**config.mk**
```make
export PLATFORM = asap7
export DESIGN_NAME = reg_file_wb
export DESIGN_NICKNAME = d
export VERILOG_FILES = /design/src/rtl/reg_file_wb.sv
export SDC_FILE = /design/constraint.sdc
export NUM_CORES = 2
export LEC_CHECK = 0
export BUFFER_PORTS_ARGS = -buffer_cell BUFx2_ASAP7_75t_R
export CAP_MARGIN = 30
export CORE_MARGIN = 1
export CORE_UTILIZATION = 49
export CORNER = TC
export CTS_BUF_LIST = BUFx16f_ASAP7_75t_R
export DETAILED_ROUTE_END_ITERATION = 7
export PLACE_DENSITY = 0.67
export SYNTH_ARGS = -nofsm -noshare
export SYNTH_HDL_FRONTEND = slang
export SYNTH_SLANG_ARGS = --single-unit
```
**constraint.sdc**
```tcl
# times in ps, capacitances in fF
create_clock -name clk -period 350 [get_ports clk]
set_input_delay 35 -clock clk [delete_from_list [all_inputs] [get_ports clk]]
set_output_delay 35 -clock clk [all_outputs]
set_load 1 [all_outputs]
```
**src/rtl/reg_file_wb.sv**
```systemverilog
// Architectural register file for the RV32I single-cycle core: write-back capture into rd,
// three independent combinational read ports, a registered a0 mirror and a commit counter.
module reg_file_wb #(
  parameter int DATA_WIDTH = 32,
  parameter int ADDR_WIDTH = 5,
  parameter int BYPASS     = 0,
  parameter int CNT_WIDTH  = 32
) (
  input  logic                  clk,
  input  logic                  rst_n,
  input  logic                  reg_write,
  input  logic [ADDR_WIDTH-1:0] rd_addr,
  input  logic [DATA_WIDTH-1:0] result,
  input  logic [ADDR_WIDTH-1:0] rs1_addr,
  input  logic [ADDR_WIDTH-1:0] rs2_addr,
  output logic [DATA_WIDTH-1:0] rd1,
  output logic [DATA_WIDTH-1:0] rd2,
  input  logic [ADDR_WIDTH-1:0] dbg_addr,
  output logic [DATA_WIDTH-1:0] dbg_data,
  output logic [DATA_WIDTH-1:0] a0,
  output logic [CNT_WIDTH-1:0]  wr_count,
  output logic                  x0_wr_seen
);
  localparam int NREG   = 2**ADDR_WIDTH;
  localparam int NPORTS = 3;

  logic [NREG-1:0][DATA_WIDTH-1:0]   regs_q, regs_d;
  logic [DATA_WIDTH-1:0]             a0_q, a0_d;
  logic [CNT_WIDTH-1:0]              wr_count_q, wr_count_d;
  logic                              x0_wr_seen_q, x0_wr_seen_d;
  logic                              we;
  logic [NPORTS-1:0][ADDR_WIDTH-1:0] raddr;
  logic [NPORTS-1:0][DATA_WIDTH-1:0] rdata;

  // x0 writes are legal no-ops; only non-zero destinations commit.
  assign we = reg_write && (rd_addr != '0);

  always_comb begin
    regs_d = regs_q;
    if (we) regs_d[rd_addr] = result;
    regs_d[0]    = '0;
    wr_count_d   = we ? wr_count_q + CNT_WIDTH'(1) : wr_count_q;
    a0_d         = (we && rd_addr == ADDR_WIDTH'(10)) ? result : a0_q;
    x0_wr_seen_d = x0_wr_seen_q | (reg_write && rd_addr == '0);
  end

  always_ff @(posedge clk or negedge rst_n) begin
    if (!rst_n) begin
      regs_q       <= '0;
      a0_q         <= '0;
      wr_count_q   <= '0;
      x0_wr_seen_q <= 1'b0;
    end else begin
      regs_q       <= regs_d;
      a0_q         <= a0_d;
      wr_count_q   <= wr_count_d;
      x0_wr_seen_q <= x0_wr_seen_d;
    end
  end

  assign raddr = {dbg_addr, rs2_addr, rs1_addr};

  // Forwarding only matters for committing writes, so x0 still reads zero with BYPASS=1.
  always_comb begin
    for (int p = 0; p < NPORTS; p++) begin
      rdata[p] = regs_q[raddr[p]];
      if (BYPASS != 0 && we && raddr[p] == rd_addr) rdata[p] = result;
      if (!rst_n) rdata[p] = '0;
    end
  end

  assign rd1        = rdata[0];
  assign rd2        = rdata[1];
  assign dbg_data   = rdata[2];
  assign a0         = a0_q;
  assign wr_count   = wr_count_q;
  assign x0_wr_seen = x0_wr_seen_q;
endmodule

```
==> reports/results.ini <==
[status]
status=complete, but fails checks
failed_checks=setup timing

[drt]
post_drt_wl_per_cell_um=3.66
drt_iter0_markers=3324
route.detailed.drc=0
finalWirelength_mm=37.6
wl_m3_mm=17.8
ant_nets=0
wl_m4_mm=7.36
vias=95000
vias_per_cell=9.24
m2_length_mm=11.0
drtPass1Iterations=5

[sta]
worstMarginPinSlew_ps=315
slew_headroom_pct=1.70
finalMaxSlewViolations=0
fin_skew_ps=6.00
fin_ws_ps=-66.0
finalSetupViolCount=96
fmax_mhz=2400
rsz0062_at_grt=yes
hold_viol=0
fin_crit_sh_pct=119
whs_ps=9.65
period_minus_slack_ps=416

[grt]
grt_pass1_vias=77500
grt_first_pass_wirelength_mm=51.9
grt_max_degree=149
grt_util_all_layers_pct=18.0
grt-ovfl-total=0

[placement]
gp_routability_congestion=0.647
dp_slack_ps=-39.8
dp.cells=9947
hpwl_mm=25.2
placed_area_um2=1150
port_buffers=215

[flow_run]
cap_violations=0

[die]
die_w_um=48.9
die_h_um=48.9
initial_core_util_pct=49.3
ios=216
die-area_um2=2390
num_rows=173
core_area_um2=2190

[logic_synthesis]
ys_seq_area_share_pct=36.1
synth_area_per_cell_um2=0.125
syn_area_um2=1080
syn-instance-count=8603
ys_seq_elements=1025
ys.flop_type=DFFASRHQNx1
synth_warnings=1
async_flop_share_pct=100
ys_types=29

[critical_path]
critPathMaxFanout=3
critPathKind=register to output port
r2r_slack_ps=14
endpoint_kind=output port
critical_path_arrival_ps=381
critPathLaunchType=register
cp_data_required_time_ps=315

[clock_tree]
worstSkewPairLatency_ps=99
tritoncts=done
clk_pin_slew_worst_paths_ps=20
cts_buffers=60
cts.sinks=1025
clockRootBuffer=BUFx16f
cts_buffer_depth=3
htreeDepth=2

[power_and_ir_drop]
p_leak_uw=0.865
ir_drop_mv=5.86
p_per_area_nw_per_um2=10400
power_uw=12500

[layout]
n_fill_cell=11500
final_area_um2=1200
layout-drive-gt1-share_pct=32.5
final_nets=9851
areaGrowthSynthToFinish_pct=11.4
n_antenna_cell=0
finalNonFillerCells=10300

[hold_path]
hp-class=primary input to async pin

-- cell usage in the layout, fill, tap and decap left out, drive strengths merged, types with 28 or more instances in the layout --
cell	Yosys	final
AND2	28	28
AND3	41	41
AO21	991	991
AO33	96	96
BUF	947	1115
DFFASRHQN	1025	1025
INV	566	617
NAND2	1538	1538
NOR2	941	941
OA21	417	417
OA211	1440	1440
OR3	213	213
OR4	298	298
TIEHI	1	1025
XNOR2	29	29
-- stage by stage --
stage	TNS (ps)	utilization (%)
after detailed placement	-1596	52.8
after global routing	-5781	54.9
after CTS	-5960	54.6
after global placement	-2206	52.8
after floorplan	0	-
final	-4654	54.9
-- sequential cells by signal (all words and copies together) (netlist names) --
| name | count |
|---|---|
| wr_count | 32 |
| x0_wr_seen | 1 |
| regs_q | 992 |
-- synth_stat cells (3+ instances only) --
cell / n / area (um^2)
NAND2x1: 1538 / 135
OA211x2: 1440 / 168
DFFASRHQNx1: 1025 / 389
AO21x1: 991 / 86.7
NOR2x1: 938 / 82.1
BUFx2: 768 / 56.0
INVx1: 563 / 24.6
OA21x2: 417 / 42.6
OR4x1: 298 / 30.4
OR3x1: 213 / 18.6
BUFx3: 160 / 14.0
AO33x2: 96 / 14.0
AND3x1: 41 / 3.59
AND2x2: 28 / 2.45
XNOR2x2: 28 / 4.49
BUFx4f: 14 / 1.63
OR2x2: 9 / 0.787
AND4x1: 8 / 0.816
OR5x1: 8 / 0.933
BUFx6f: 5 / 0.729
INVx2: 3 / 0.175
NOR2x2: 3 / 0.437
OAI21x1: 3 / 0.350
-- final cells by class --
class                   instances  area (um^2)  area share (%)
inverters                     566         25.0            2.09
clock buffers                  61         19.6            1.63
tie cells                    1025         44.8            3.73
well taps                     433         12.6            1.05
clock inverters                51         3.50           0.291
multi-input cells            6064          592            49.3
flip-flops and latches       1025          389            32.4
repair buffers               1054          115            9.56
-- metal layers --
| metal | track usage, % | share of wire (%) |
|---|---|---|
| M7 | 0 | 0 |
| M6 | 0 | 0.090 |
| M5 | 4.05 | 3.8 |
| M4 | 8.10 | 20 |
| M3 | 36.0 | 47 |
| M2 | 40.5 | 29 |
-- worst paths after layout --
| kind | start | to | depth (start not counted) |
|---|---|---|---|
| setup / recovery | regs_q[178] | rd1[18] | 6 |
| hold / removal | rst_n | regs_q[892] | 3 |
| setup reg to reg | wr_count[7] | wr_count[30] | 4 |
| hold reg to reg | regs_q[291] | regs_q[291] | 2 |
| max in group asynchronous | rst_n | regs_q[404] | 5 |
| min in group clk | result[18] | regs_q[274] | 3 |
-- logic make-up (layout without fill, tap and decap cells) --
| group | after synthesis | count (layout) | share of synthesized area [%] |
|---|---|---|---|
| simple gates | 3087 | 3087 | 25.5 |
| compound gates | 2948 | 2948 | 28.9 |
| buf+inv | 1513 | 1732 | 9.02 |
| flops | 1025 | 1025 | 36.1 |
| xor+xnor | 29 | 29 | 0.433 |
| other cells | 1 | 1025 | 0.00406 |
-- critical path: stages, from the launching register on --
cell and delay, ps:
DFFASRHQNx1 68, NAND2x1 13, OA211x2 38, OA21x2 25, OR4x1 44, AO33x2 58, BUFx3 29
-- power breakdown --
part,switching (uW),internal [uW]
clock,1350,1240
sequential,1030,4220
combinational,2110,2520
total,4490,7990
-- repair_timing --
action / 4_1_cts / 5_1_grt
hold buffers: 42 / 0
setup endpoints to repair: 96 / 96
pin swaps: 392 / 224
setup buffers: 122 / 52
gates resized for setup: 119 / 24
hold endpoints to repair: 690 / 0
cloned: 0 / 3
No activity file was read; power rests on OpenSTA's default activity.
